<file path="src/rtl/gpu_pkg.sv">
// ---------------------------------------------------------------------------
// gpu_pkg
//  Shared types and sizing helpers for the GPU raster blocks.
//  Contents:
//    DEF_W_BITS / DEF_H_BITS  default screen coordinate widths
//    coord_x_t / coord_y_t    coordinate types at the default widths
//    line_state_t             line rasterizer FSM states
//    err_bits()               width of the signed Bresenham error/delta terms
// ---------------------------------------------------------------------------
`ifndef WIDTH_BITS
`define WIDTH_BITS 10
`endif
`ifndef HEIGHT_BITS
`define HEIGHT_BITS 9
`endif

package gpu_pkg;

  localparam int DEF_W_BITS = `WIDTH_BITS;
  localparam int DEF_H_BITS = `HEIGHT_BITS;

  typedef logic [DEF_W_BITS-1:0] coord_x_t;
  typedef logic [DEF_H_BITS-1:0] coord_y_t;

  typedef enum logic [1:0] {
    IDLE  = 2'd0,
    SETUP = 2'd1,
    DRAW  = 2'd2,
    DONE  = 2'd3
  } line_state_t;

  // The error term spans roughly [-|dy|, +|dx|] and is doubled during a
  // step, so one bit for sign plus one bit of headroom above the wider axis.
  function automatic int err_bits(input int w_bits, input int h_bits);
    return ((w_bits > h_bits) ? w_bits : h_bits) + 2;
  endfunction

endpackage

</file>
<file path="src/rtl/gpu_line_step.sv">
// ---------------------------------------------------------------------------
// gpu_line_step
//  Purely combinational single Bresenham step. Given the current error term,
//  the deltas (dx >= 0, dy <= 0), step directions and current point, returns
//  the next error term and point. Shared with the fill engine's edge walker.
//  Ports:
//    err_i, dx_i, dy_i   signed error and deltas
//    sx_neg_i, sy_neg_i  1 = step towards decreasing x / y
//    x_i, y_i            current point
//    err_o, x_o, y_o     next error term and point
// ---------------------------------------------------------------------------
module gpu_line_step
  import gpu_pkg::*;
#(
  parameter int W_BITS   = DEF_W_BITS,
  parameter int H_BITS   = DEF_H_BITS,
  parameter int ERR_BITS = err_bits(DEF_W_BITS, DEF_H_BITS)
) (
  input  logic signed [ERR_BITS-1:0] err_i,
  input  logic signed [ERR_BITS-1:0] dx_i,
  input  logic signed [ERR_BITS-1:0] dy_i,
  input  logic                       sx_neg_i,
  input  logic                       sy_neg_i,
  input  logic        [W_BITS-1:0]   x_i,
  input  logic        [H_BITS-1:0]   y_i,
  output logic signed [ERR_BITS-1:0] err_o,
  output logic        [W_BITS-1:0]   x_o,
  output logic        [H_BITS-1:0]   y_o
);

  logic signed [ERR_BITS:0] e2;
  logic signed [ERR_BITS:0] dx_ext;
  logic signed [ERR_BITS:0] dy_ext;
  logic                     step_x;
  logic                     step_y;

  // Both axis decisions look at the pre-step error; the two corrections are
  // summed so a diagonal move is a single update. e2 gets one extra bit so
  // doubling never overflows.
  always_comb begin
    e2     = {err_i, 1'b0};
    dx_ext = {dx_i[ERR_BITS-1], dx_i};
    dy_ext = {dy_i[ERR_BITS-1], dy_i};
    step_x = (e2 >= dy_ext);
    step_y = (e2 <= dx_ext);

    err_o = err_i;
    x_o   = x_i;
    y_o   = y_i;
    if (step_x) begin
      err_o = err_o + dy_i;
      x_o   = sx_neg_i ? (x_i - W_BITS'(1)) : (x_i + W_BITS'(1));
    end
    if (step_y) begin
      err_o = err_o + dx_i;
      y_o   = sy_neg_i ? (y_i - H_BITS'(1)) : (y_i + H_BITS'(1));
    end
  end

endmodule

</file>
<file path="src/rtl/gpu_line_rasterizer.sv">
// ---------------------------------------------------------------------------
// gpu_line_rasterizer
//  Bresenham line rasterizer. Accepts one segment (x0,y0)->(x1,y1) and offers
//  one pixel per cycle to the output decoder, advancing only when the
//  framebuffer writer accepts it (pixel_ready).
//  Ports:
//    clk, rst             clock, asynchronous active-high reset
//    start                begin a new line (honoured only when idle)
//    abort                cancel the line in progress
//    x0_i, y0_i           start point
//    x1_i, y1_i           end point
//    pixel_ready          downstream accepts the offered pixel this cycle
//    x_line_o, y_line_o   offered pixel (registered)
//    line_active          pixel on x/y_line_o is valid
//    busy                 line being set up or drawn
//    done                 one-cycle pulse after the last pixel is accepted
// ---------------------------------------------------------------------------
module gpu_line_rasterizer
  import gpu_pkg::*;
#(
  parameter int W_BITS = DEF_W_BITS,
  parameter int H_BITS = DEF_H_BITS
) (
  input  logic              clk,
  input  logic              rst,
  input  logic              start,
  input  logic              abort,
  input  logic [W_BITS-1:0] x0_i,
  input  logic [W_BITS-1:0] x1_i,
  input  logic [H_BITS-1:0] y0_i,
  input  logic [H_BITS-1:0] y1_i,
  input  logic              pixel_ready,
  output logic [W_BITS-1:0] x_line_o,
  output logic [H_BITS-1:0] y_line_o,
  output logic              line_active,
  output logic              busy,
  output logic              done
);

  localparam int ERR_BITS = err_bits(W_BITS, H_BITS);

  line_state_t state_q, state_d;

  logic        [W_BITS-1:0]   x0_q, x0_d, x1_q, x1_d;
  logic        [H_BITS-1:0]   y0_q, y0_d, y1_q, y1_d;
  logic signed [ERR_BITS-1:0] dx_q, dx_d, dy_q, dy_d, err_q, err_d;
  logic                       sx_neg_q, sx_neg_d, sy_neg_q, sy_neg_d;
  logic        [W_BITS-1:0]   x_q, x_d;
  logic        [H_BITS-1:0]   y_q, y_d;
  logic                       line_active_q, line_active_d;
  logic                       busy_q, busy_d;
  logic                       done_q, done_d;

  logic        [W_BITS-1:0]   x_span;
  logic        [H_BITS-1:0]   y_span;
  logic signed [ERR_BITS-1:0] setup_dx, setup_dy;
  logic                       last_pixel;
  logic signed [ERR_BITS-1:0] step_err;
  logic        [W_BITS-1:0]   step_x;
  logic        [H_BITS-1:0]   step_y;

  gpu_line_step #(
    .W_BITS   (W_BITS),
    .H_BITS   (H_BITS),
    .ERR_BITS (ERR_BITS)
  ) u_step (
    .err_i    (err_q),
    .dx_i     (dx_q),
    .dy_i     (dy_q),
    .sx_neg_i (sx_neg_q),
    .sy_neg_i (sy_neg_q),
    .x_i      (x_q),
    .y_i      (y_q),
    .err_o    (step_err),
    .x_o      (step_x),
    .y_o      (step_y)
  );

  // Spans are taken as unsigned magnitudes first and then zero-extended, so
  // full-width coordinates never produce a spurious negative delta.
  always_comb begin
    x_span     = (x1_q >= x0_q) ? (x1_q - x0_q) : (x0_q - x1_q);
    y_span     = (y1_q >= y0_q) ? (y1_q - y0_q) : (y0_q - y1_q);
    setup_dx   = $signed(ERR_BITS'(x_span));
    setup_dy   = -$signed(ERR_BITS'(y_span));
    last_pixel = (x_q == x1_q) && (y_q == y1_q);
  end

  // Abort takes priority over acceptance of the current pixel. Status
  // outputs are derived from the next state so they are registered yet
  // line up with the state they describe.
  always_comb begin
    state_d  = state_q;
    x0_d     = x0_q;
    y0_d     = y0_q;
    x1_d     = x1_q;
    y1_d     = y1_q;
    dx_d     = dx_q;
    dy_d     = dy_q;
    err_d    = err_q;
    sx_neg_d = sx_neg_q;
    sy_neg_d = sy_neg_q;
    x_d      = x_q;
    y_d      = y_q;

    case (state_q)
      IDLE: begin
        if (start) begin
          x0_d    = x0_i;
          y0_d    = y0_i;
          x1_d    = x1_i;
          y1_d    = y1_i;
          state_d = SETUP;
        end
      end
      SETUP: begin
        if (abort) begin
          state_d = IDLE;
        end else begin
          dx_d     = setup_dx;
          dy_d     = setup_dy;
          err_d    = setup_dx + setup_dy;
          sx_neg_d = !(x0_q < x1_q);
          sy_neg_d = !(y0_q < y1_q);
          x_d      = x0_q;
          y_d      = y0_q;
          state_d  = DRAW;
        end
      end
      DRAW: begin
        if (abort) begin
          state_d = IDLE;
        end else if (pixel_ready) begin
          if (last_pixel) begin
            state_d = DONE;
          end else begin
            err_d = step_err;
            x_d   = step_x;
            y_d   = step_y;
          end
        end
      end
      DONE: begin
        state_d = IDLE;
      end
      default: begin
        state_d = IDLE;
      end
    endcase

    line_active_d = (state_d == DRAW);
    busy_d        = (state_d == SETUP) || (state_d == DRAW);
    done_d        = (state_d == DONE);
  end

  always_ff @(posedge clk or posedge rst) begin
    if (rst) begin
      state_q       <= IDLE;
      x0_q          <= '0;
      y0_q          <= '0;
      x1_q          <= '0;
      y1_q          <= '0;
      dx_q          <= '0;
      dy_q          <= '0;
      err_q         <= '0;
      sx_neg_q      <= 1'b0;
      sy_neg_q      <= 1'b0;
      x_q           <= '0;
      y_q           <= '0;
      line_active_q <= 1'b0;
      busy_q        <= 1'b0;
      done_q        <= 1'b0;
    end else begin
      state_q       <= state_d;
      x0_q          <= x0_d;
      y0_q          <= y0_d;
      x1_q          <= x1_d;
      y1_q          <= y1_d;
      dx_q          <= dx_d;
      dy_q          <= dy_d;
      err_q         <= err_d;
      sx_neg_q      <= sx_neg_d;
      sy_neg_q      <= sy_neg_d;
      x_q           <= x_d;
      y_q           <= y_d;
      line_active_q <= line_active_d;
      busy_q        <= busy_d;
      done_q        <= done_d;
    end
  end

  assign x_line_o    = x_q;
  assign y_line_o    = y_q;
  assign line_active = line_active_q;
  assign busy        = busy_q;
  assign done        = done_q;

endmodule

</file>
<file path="config.mk">
export PLATFORM = ihp-sg13g2
export DESIGN_NAME = gpu_line_rasterizer
export DESIGN_NICKNAME = d
export VERILOG_FILES = /design/src/rtl/gpu_pkg.sv /design/src/rtl/gpu_line_step.sv /design/src/rtl/gpu_line_rasterizer.sv
export SDC_FILE = /design/constraint.sdc
export NUM_CORES = 1
export LEC_CHECK = 0
export BUFFER_PORTS_ARGS = -buffer_cell sg13g2_buf_2
export CAP_MARGIN = 20
export CORE_UTILIZATION = 40
export CTS_BUF_LIST = sg13g2_buf_16
export DETAILED_ROUTE_END_ITERATION = 12
export SLEW_MARGIN = 30
export SYNTH_ARGS = -nofsm -noshare
export SYNTH_HDL_FRONTEND = slang
export SYNTH_SLANG_ARGS = --single-unit
</file>
<file path="constraint.sdc">
create_clock -name clk -period 7.68 [get_ports clk]
set_input_delay 0.768 -clock clk [delete_from_list [all_inputs] [get_ports clk]]
set_output_delay 0.768 -clock clk [all_outputs]
set_load 0.05 [all_outputs]
</file>
==> results.json, run 1 <==
{
  "yosys_cell_types": 44,
  "yosys.area.top_type_share_pct": 27.9,
  "num_antenna_cells": 0,
  "layout_worst_path_cycle_share_pct": 46.7,
  "required_time_at_the_endpoint_of_the_critical_path_ns": 7.77,
  "crit_arrival_ns": 3.68,
  "post_cts_resize_count": 0,
  "floorplan.initialDensity_pct": 41.1,
  "worst_setup_path_end_kind": "flop",
  "drv.max_cap_violation_count": 0,
  "min_period_ns": 3.59,
  "ios": 65,
  "unrepaired_setup_endpoints_after_global_routing": "false",
  "yosysSeqAreaShare_pct": 27.9,
  "start_kind": "flop",
  "die_y_um": 240,
  "worst_r2r_path_depth": 16,
  "die_area_um2": 57800,
  "viasPerCell": 6.91,
  "worst_pin_slew_ns": 0.607,
  "tapCellCount": 0,
  "netlist_area_um2": 16900,
  "pin_count_of_the_biggest_net_entering_global_routing": 17,
  "cts_sinks": 96,
  "rows": 53,
  "worst_hold_startpoint": "dy_q[1]$_DFFE_PP0P_",
  "port_buffers": 64,
  "grt_overflow_total": 0,
  "report.final.hold_viol_count": 0,
  "crit_fanout": 8,
  "grt_pass1_wl_um": 58600,
  "htree_num_levels": 4,
  "violations_in_the_final_reports": "max-fanout violations",
  "final.setup.tns_ns": 0,
  "post_dp_cell_area_um2": 16600,
  "cell_type_with_the_largest_total_area_after_synthesis": "sg13g2_dfrbpq_1",
  "synthesis.instances": 1296,
  "max_fanout_violation_count": 1,
  "achievable-frequency_mhz": 279,
  "syn_to_final_growth_pct": 3.26,
  "grt_antenna_before_repair": 0,
  "synth.top_cells.by_area": "sg13g2_dfrbpq_1 (28%), sg13g2_o21ai_1 (8.7%), sg13g2_xnor2_1 (7.1%), sg13g2_nand2_1 (6.0%), sg13g2_mux2_1 (4.0%)",
  "setup_viol_count_final": 0,
  "synth_ff_type": "sg13g2_dfrbpq_1",
  "cts_post_setup_buffers_inserted": 0,
  "post_route_cells_drive_above_1_share_pct": 8.37,
  "remaining_number_of_nets_flagged_by_the_antenna_check_after_routing": 0,
  "clkSlewWorstSetupHoldPaths_ns": 0.03,
  "core_area_um2": 41100,
  "route.final.wire_length_um": 37400,
  "post-route-cell-area_um2": 17400,
  "fp.dieW_um": 240,
  "worstHoldPathCells": 2,
  "critPathLaunch": "y0_q[0]$_DFFE_PP0P_",
  "synthTopCellsByCount": "sg13g2_o21ai_1 (161), sg13g2_nand2_1 (140), sg13g2_dfrbpq_1 (96)",
  "clk_latency_ns": 0.22,
  "drt_iter0_drc": 700,
  "final-max-slew-violation-count": 0,
  "path_class": "reg2reg",
  "cts.hold.buffers_added": 0,
  "slew_headroom_pct": 75.8,
  "total_of_flip_flops_plus_latches_after_synthesis": 96,
  "route.detailed.wl_per_inst_um": 27.9,
  "synth_most_common_cell": "sg13g2_o21ai_1",
  "clock-root-buffer": "sg13g2_buf_16",
  "final_core_utilization_pct": 42.4,
  "yosysWarningCount": 1,
  "result_of_the_run": "finished, violations left",
  "mappedNetlistNets": 1339,
  "number_of_buffers_inserted_during_clock_tree_synthesis": 17,
  "hold_path.class": "reg2reg",
  "grt_util_all_layers_pct": 8.54,
  "finalClockSkew_ns": 0.00420,
  "hpwl_um": 29900,
  "fillers": 2635,
  "via_count_of_the_first_global_routing_pass": 9001,
  "worst_r2r_startpoint": "y0_q[0]$_DFFE_PP0P_",
  "synthesis.area_per_instance_um2": 13.0,
  "overall_via_count_from_detail_route": 9251,
  "detailed_routing_iterations_pass_1": 6,
  "design.final.nets": 1383,
  "maximum_clock_path_buffer_count": 2,
  "clock_tree_from_tritoncts": "built",
  "place.gp.congestion": 0.532,
  "drc": 0
}
-- registers in the layout (all words and copies together) (netlist names) --
signal	flops
sy_neg_q	1
line_active	1
done	1
sx_neg_q	1
x0_q	10
y1_q	9
y_line_o	9
err_q	12
state_q	2
dx_q	10
y0_q	9
x1_q	10
x_line_o	10
dy_q	10
busy	1
-- cells by family (layout without fill, tap and decap cells) --
group / after synthesis / in the layout / share of synthesized area, %
compound gates: 349 / 349 / 21.3
xor+xnor: 104 / 104 / 8.95
buf+inv: 185 / 227 / 10.3
flops: 96 / 96 / 27.9
mux: 39 / 39 / 4.22
simple gates: 523 / 523 / 27.3
-- metal layers --
layer   GRT usage [%]  routed length (µm)  up-vias
Metal1              -                   -     4633
Metal2           21.0               18600     4324
Metal3           13.6               16900      289
Metal4          0.317                1830        5
Metal5              0                  35        -
-- cell usage in the layout (no fill, tap or decap), types with 50 or more instances in the layout --
| master | instances |
|---|---|
| sg13g2_dfrbpq_1 | 96 |
| sg13g2_inv_1 | 69 |
| sg13g2_buf_1 | 70 |
| sg13g2_xnor2_1 | 83 |
| sg13g2_nand3_1 | 50 |
| sg13g2_o21ai_1 | 161 |
| sg13g2_nor2_1 | 92 |
| sg13g2_buf_2 | 64 |
| sg13g2_nand2_1 | 140 |
| sg13g2_a21oi_1 | 72 |
-- per-stage QoR --
stage / hold slack (ns) / setup slack, ns / cells
5_1_grt: 0.328 / 3.87 / 1338
3_3_place_gp: 0.299 / 4.21 / 1321
6_report: 0.310 / 4.09 / 1338
2_1_floorplan: 0.280 / 5.05 / 1296
3_5_place_dp: 0.306 / 4.17 / 1321
4_1_cts: 0.313 / 4.13 / 1338
-- worst max-delay path: stages, from the launching register on --
cell	delay, ns
sg13g2_dfrbpq_1	0.26
sg13g2_nor2b_2	0.20
sg13g2_a221oi_1	0.15
sg13g2_or3_1	0.18
sg13g2_a221oi_1	0.50
sg13g2_nor2_2	0.19
sg13g2_buf_1	0.21
sg13g2_mux2_2	0.20
sg13g2_xnor2_1	0.18
sg13g2_nor2_2	0.21
sg13g2_a22oi_1	0.13
sg13g2_xnor2_1	0.33
sg13g2_nand2_2	0.12
sg13g2_a221oi_1	0.27
sg13g2_nor2_2	0.11
sg13g2_a221oi_1	0.16
sg13g2_a21oi_1	0.05
-- layout make-up --
type                       count  area (µm²)  share of cell area [%]
timing repair buffer         134        1090                    6.25
clock buffer                  17         771                    4.43
inverter                      76         430                    2.47
sequential                    96        4700                    27.0
multi-input combinational   1015       10400                    59.8
-- path summary, 6_finish.rpt --
kind	end	slack, ns
max	err_q[11]$_DFFE_PP0P_	4.09
min	dy_q[1]$_DFFE_PP0P_	0.31
max reg2reg	err_q[11]$_DFFE_PP0P_	4.09
min reg2reg	dy_q[1]$_DFFE_PP0P_	0.31
max in group asynchronous	y1_q[8]$_DFFE_PP0P_	5.85
min in group asynchronous	done$_DFF_PP0_	0.90
Power of run 1 is not shown: default switching activity piles up to over one toggle a cycle in this logic, so the estimate is an artifact.
==> inputs of run 2 (changes only) <==
==> constraint.sdc (replaced) <==
create_clock -name clk -period 2.95 [get_ports clk]
set_input_delay 0.295 -clock clk [delete_from_list [all_inputs] [get_ports clk]]
set_output_delay 0.295 -clock clk [all_outputs]
set_load 0.05 [all_outputs]
==> results.json, run 2 (same netlist as run 1, synthesis figures left out) <==
{
  "drc": 0,
  "crit_arrival_ns": 2.88,
  "viasPerCell": 6.68,
  "port_buffers": 64,
  "finalClockSkew_ns": 0.00493,
  "wl_metal3_um": 17000,
  "htree_num_levels": 4,
  "path_class": "reg2reg",
  "grt_antenna_before_repair": 0,
  "route.detailed.wl_per_inst_um": 27.1,
  "mostFrequentLayoutCell": "sg13g2_o21ai_1",
  "critical-path-max-stage-delay_ns": 0.25,
  "core_area_um2": 41100,
  "hold_path.class": "in2reg",
  "die_area_um2": 57800,
  "worst_setup_path_end_kind": "flop",
  "required_time_at_the_endpoint_of_the_critical_path_ns": 3.04,
  "final-max-slew-violation-count": 0,
  "syn_to_final_growth_pct": 7.35,
  "wirelength_metal2_um": 18800,
  "drv.max_cap_violation_count": 0,
  "worst_hold_startpoint": "y0_i[4]",
  "critical_path_buf_inv_count": 3,
  "clkSlewWorstSetupHoldPaths_ns": 0.03,
  "crit_path_top_delay_cell": "sg13g2_xnor2_1",
  "setup_viol_count_final": 0,
  "hold_ws_ns": 0.235,
  "r2r_setup_slack_ns": 0.17,
  "worst_r2r_startpoint": "dy_q[1]$_DFFE_PP0P_",
  "violations_in_the_final_reports": "max-fanout violations",
  "start_kind": "flop",
  "ios": 65,
  "achievable-frequency_mhz": 359,
  "max_ffs_per_register": 12,
  "path_delay_family": "compound AO/OA/AOI/OAI gates",
  "report.final.hold_viol_count": 0,
  "crit_fanout": 6,
  "cts_sinks": 96,
  "largest-register": "err_q",
  "fillers": 2623,
  "clk_latency_ns": 0.22,
  "drt_iter0_drc": 658,
  "post_dp_cell_area_um2": 17000,
  "worstPathCellList": "or2_2 > and3_1 > a221oi_1 > a221oi_1 > a221oi_1 > buf_4 > buf_2 > nand3_1 > xnor2_1 > buf_1 > a21oi_1 > nand2b_1 > o21ai_1 > a221oi_1 > nor2_1 > a22oi_1 > a221oi_1 > a21oi_1",
  "design.final.nets": 1463,
  "route.final.wire_length_um": 38400,
  "die_y_um": 240,
  "clock_tree_from_tritoncts": "built",
  "worst_pin_slew_ns": 0.553,
  "number_of_buffers_inserted_during_clock_tree_synthesis": 17,
  "final_cell_mix": "sg13g2_o21ai_1 (161), sg13g2_nand2_1 (139), sg13g2_buf_1 (133), sg13g2_nor2_1 (91), sg13g2_dfrbpq_1 (91)",
  "place.gp.congestion": 0.548,
  "multi_input_comb_area_um2": 10500,
  "critPathLaunch": "dy_q[1]$_DFFE_PP0P_",
  "grt_util_all_layers_pct": 8.79,
  "clock-root-buffer": "sg13g2_buf_16",
  "maximum_clock_path_buffer_count": 2,
  "via_count_of_the_first_global_routing_pass": 9219,
  "post-route-cell-area_um2": 18100,
  "detailed_routing_iterations_pass_1": 5,
  "min_period_ns": 2.78,
  "result_of_the_run": "finished, violations left",
  "post_route_cells_drive_above_1_share_pct": 9.94,
  "floorplan.initialDensity_pct": 41.1,
  "num_antenna_cells": 0,
  "pin_count_of_the_biggest_net_entering_global_routing": 17,
  "grt_overflow_total": 0,
  "metal4WireLength_um": 2580,
  "overall_via_count_from_detail_route": 9469,
  "grt_pass1_wl_um": 60300,
  "max_fanout_violation_count": 1,
  "rows": 53,
  "layout_worst_path_cycle_share_pct": 94.4,
  "tapCellCount": 0,
  "fp.dieW_um": 240,
  "hpwl_um": 31100,
  "path_common_cell": "sg13g2_a221oi_1",
  "remaining_number_of_nets_flagged_by_the_antenna_check_after_routing": 0,
  "final-seq-area_um2": 4710,
  "slew_headroom_pct": 77.9
}
run 2: worst min-delay path: stages:
cell            delay [ns]
sg13g2_buf_2          0.06
sg13g2_nand2_1        0.03
sg13g2_o21ai_1        0.04
run 2: routing by layer:
layer	GRT usage (%)	part of all wire, %	up-vias
Metal5	0	0.11	-
Metal4	0.687	6.7	4
Metal3	14.0	44	359
Metal2	21.3	49	4312
Metal1	-	-	4794
run 2: cell type report:
| type | count | share of cell area, % |
|---|---|---|
| flip-flops and latches | 96 | 26.0 |
| inverters | 76 | 2.37 |
| clock buffers | 17 | 4.26 |
| repair buffers | 214 | 9.53 |
| multi-input cells | 1015 | 57.8 |
run 2: through the flow:
| stage | TNS [ns] | util [%] | worst slack (ns) | cells |
|---|---|---|---|---|
| finish | 0 | 44.1 | 0.166 | 1418 |
| global route | -0.197 | 44.1 | -0.0457 | 1418 |
| CTS | 0 | 43.3 | 0.0531 | 1389 |
| detailed placement | -0.0370 | 41.4 | -0.0198 | 1371 |
| global placement | 0 | 41.4 | 0.0527 | 1371 |
| floorplan | 0 | - | 0.458 | 1296 |
run 2: what timing repair did:
action / in CTS / in global routing
endpoints found under the hold margin: 0 / 0
gates resized for setup: 0 / 16
hold buffers: 0 / 0
setup buffers: 1 / 29
setup endpoints to repair: 3 / 7
pin swaps: 1 / 22
run 2: path summary, 6_finish.rpt:
| check | to | depth (start not counted) |
|---|---|---|
| min in group asynchronous | err_q[1]$_DFFE_PP0P_ | 3 |
| hold reg to reg | dx_q[2]$_DFFE_PP0P_ | 2 |
| setup reg to reg | err_q[11]$_DFFE_PP0P_ | 18 |
| max in group asynchronous | x1_q[5]$_DFFE_PP0P_ | 5 |
| setup / recovery | err_q[11]$_DFFE_PP0P_ | 18 |
| hold / removal | y0_q[4]$_DFFE_PP0P_ | 3 |
Power of run 2 is left out for the same reason.
==> inputs of run 3 (changes only) <==
--- a/config.mk
+++ b/config.mk
@@ -5,6 +5,7 @@
 export SDC_FILE = /design/constraint.sdc
 export NUM_CORES = 1
 export LEC_CHECK = 0
+export ABC_AREA = 1
 export BUFFER_PORTS_ARGS = -buffer_cell sg13g2_buf_2
 export CAP_MARGIN = 20
 export CORE_UTILIZATION = 40
==> results.json, run 3 <==
{
  "result_of_the_run": "finished, violations left",
  "violations_in_the_final_reports": "max-fanout violations",
  "post_route_cells_drive_above_1_share_pct": 10.1,
  "drc": 0,
  "place.gp.congestion": 0.520,
  "hold_path.class": "in2reg",
  "viasPerCell": 6.03,
  "total_of_flip_flops_plus_latches_after_synthesis": 96,
  "synthTopCellsByCount": "sg13g2_nand2_1 (174), sg13g2_nor2_1 (173), sg13g2_inv_1 (140)",
  "path_class": "reg2reg",
  "max_fanout_violation_count": 1,
  "synthSimpleGateAreaFrac_pct": 28.8,
  "core_area_um2": 33500,
  "grt_pass1_wl_um": 45000,
  "max_ffs_per_register": 12,
  "yosys.area.top_type_share_pct": 34.3,
  "yosysWarningCount": 1,
  "pin_count_of_the_biggest_net_entering_global_routing": 17,
  "design.final.nets": 1280,
  "grt_util_all_layers_pct": 7.85,
  "maximum_clock_path_buffer_count": 2,
  "start_kind": "flop",
  "setup_viol_count_final": 0,
  "slew_headroom_pct": 83.3,
  "clock_tree_from_tritoncts": "built",
  "hpwl_um": 23100,
  "via_count_of_the_first_global_routing_pass": 7485,
  "clk_latency_ns": 0.22,
  "tapCellCount": 0,
  "ios": 65,
  "rows": 48,
  "mappedNetlistNets": 1170,
  "report.final.hold_viol_count": 0,
  "num_antenna_cells": 0,
  "remaining_number_of_nets_flagged_by_the_antenna_check_after_routing": 0,
  "synth_most_common_cell": "sg13g2_nand2_1",
  "die_y_um": 220,
  "min_period_ns": 2.73,
  "yosysSeqAreaShare_pct": 34.3,
  "crit_arrival_ns": 2.83,
  "cts.hold.buffers_added": 0,
  "syn_to_final_growth_pct": 11.2,
  "die_area_um2": 48500,
  "drt_iter0_drc": 378,
  "route.final.wire_length_um": 28200,
  "clock-root-buffer": "sg13g2_buf_16",
  "netlist_area_um2": 13700,
  "layout_setup_ws_ns": 0.221,
  "cts_sinks": 96,
  "finalClockSkew_ns": 0.0102,
  "port_buffers": 64,
  "detailed_routing_iterations_pass_1": 4,
  "fillers": 2100,
  "drv.max_cap_violation_count": 0,
  "floorplan.initialDensity_pct": 40.9,
  "achievable-frequency_mhz": 366,
  "r2r_setup_slack_ns": 0.22,
  "crit_fanout": 8,
  "cell_type_with_the_largest_total_area_after_synthesis": "sg13g2_dfrbpq_1",
  "synth_comb_area_leader": "simple AND/OR/NAND/NOR gates",
  "htree_num_levels": 4,
  "worst_pin_slew_ns": 0.418,
  "final-max-slew-violation-count": 0,
  "largest-register": "err_q",
  "synth_ff_type": "sg13g2_dfrbpq_1",
  "overall_via_count_from_detail_route": 7447,
  "grt_antenna_before_repair": 0,
  "grt_overflow_total": 0,
  "clkSlewWorstSetupHoldPaths_ns": 0.03,
  "route.detailed.wl_per_inst_um": 22.8,
  "number_of_buffers_inserted_during_clock_tree_synthesis": 17,
  "synth_compound_area_share_pct": 17.7,
  "synthesis.instances": 1127,
  "required_time_at_the_endpoint_of_the_critical_path_ns": 3.05,
  "synth.mux.area_fraction_pct": 2.78,
  "yosys_cell_types": 32,
  "layout_worst_path_cycle_share_pct": 92.5,
  "fp.dieW_um": 220,
  "final_cell_mix": "sg13g2_nand2_1 (173), sg13g2_nor2_1 (173), sg13g2_inv_1 (140), sg13g2_a21oi_1 (114), sg13g2_dfrbpq_1 (96)",
  "xor_xnor_portion_of_the_synthesized_cell_area_pct": 8.04,
  "worst_setup_path_end_kind": "flop",
  "synth.top_cells.by_area": "sg13g2_dfrbpq_1 (34%), sg13g2_nand2_1 (9.2%), sg13g2_nor2_1 (9.1%), sg13g2_a21oi_1 (7.5%), sg13g2_o21ai_1 (6.1%)",
  "synthesis.area_per_instance_um2": 12.2,
  "dp_slack_ns": 0.215
}
[run 3: worst paths after layout]
kind                                          start                       to  cells past startpoint
max in group asynchronous                       rst      x0_q[9]$_DFFE_PP0P_                      5
worst max-delay path            y1_q[4]$_DFFE_PP0P_    err_q[10]$_DFFE_PP0P_                     25
worst min register to register  y0_q[5]$_DFFE_PP0P_      y0_q[5]$_DFFE_PP0P_                      2
worst max register to register  y1_q[4]$_DFFE_PP0P_    err_q[10]$_DFFE_PP0P_                     25
worst min-delay path                          abort           done$_DFF_PP0_                      2
min in group asynchronous                       rst  y_line_o[3]$_DFFE_PP0P_                      2
[run 3: worst max-delay path: stages (launching register included)]
cell and delay (ns):
sg13g2_dfrbpq_1 0.21, sg13g2_nand2b_1 0.13, sg13g2_nand2_2 0.10, sg13g2_nor2_2 0.10
sg13g2_nand2_2 0.07, sg13g2_nand2_2 0.04, sg13g2_nand2_2 0.05, sg13g2_nand2_2 0.03
sg13g2_nand2_2 0.05, sg13g2_nand2_2 0.06, sg13g2_nand2_2 0.11, sg13g2_buf_1 0.13
sg13g2_nand2_2 0.04, sg13g2_nand2_2 0.05, sg13g2_o21ai_1 0.15, sg13g2_xor2_1 0.20
sg13g2_xnor2_1 0.17, sg13g2_nand2b_1 0.13, sg13g2_nand3_1 0.17, sg13g2_nand3_1 0.11
sg13g2_nand3_1 0.11, sg13g2_nand3_1 0.09, sg13g2_nand2_2 0.06, sg13g2_o21ai_1 0.13
sg13g2_nor2_1 0.07, sg13g2_nor2_2 0.04
[run 3: final cells by class]
class	instances	area, µm²	share of cell area [%]
inverters	151	842	5.51
multi-input cells	841	7870	51.6
flip-flops and latches	96	4700	30.8
clock buffers	17	771	5.05
repair buffers	130	1080	7.06
[run 3: metrics by stage]
step / instances / cell area [µm²] / hold slack, ns / utilization [%] / TNS [ns]
2_1_floorplan: 1127 / 13700 / 0.278 / - / 0
3_3_place_gp: 1208 / 14400 / 0.302 / 43.0 / 0
5_1_grt: 1235 / 15300 / 0.209 / 45.5 / -0.00560
4_1_cts: 1225 / 15200 / 0.212 / 45.3 / 0
6_report: 1235 / 15300 / 0.244 / 45.5 / 0
3_5_place_dp: 1208 / 14400 / 0.303 / 43.0 / 0
[run 3: per-layer routing]
| layer | track usage (%) | vias up | routed length, µm |
|---|---|---|---|
| Metal1 | - | 3930 | - |
| Metal2 | 19.1 | 3376 | 14200 |
| Metal3 | 12.9 | 135 | 12900 |
| Metal4 | 0.0635 | 6 | 1090 |
| Metal5 | 0 | - | 15 |
[run 3: logic make-up (layout without fill, tap and decap cells)]
logic type | count (synthesis) | in the layout
buffers and inverters | 190 | 298
AOI/OAI and AO/OA | 253 | 253
and+or+nand+nor | 491 | 491
xor gates and xnor gates | 76 | 76
muxes | 21 | 21
DFF | 96 | 96
[run 3: what timing repair did]
action / in CTS / in global routing
resized for setup: 0 / 1
setup buffers: 0 / 10
endpoints found under the setup margin: 0 / 4
Power of run 3 is left out for the same reason.
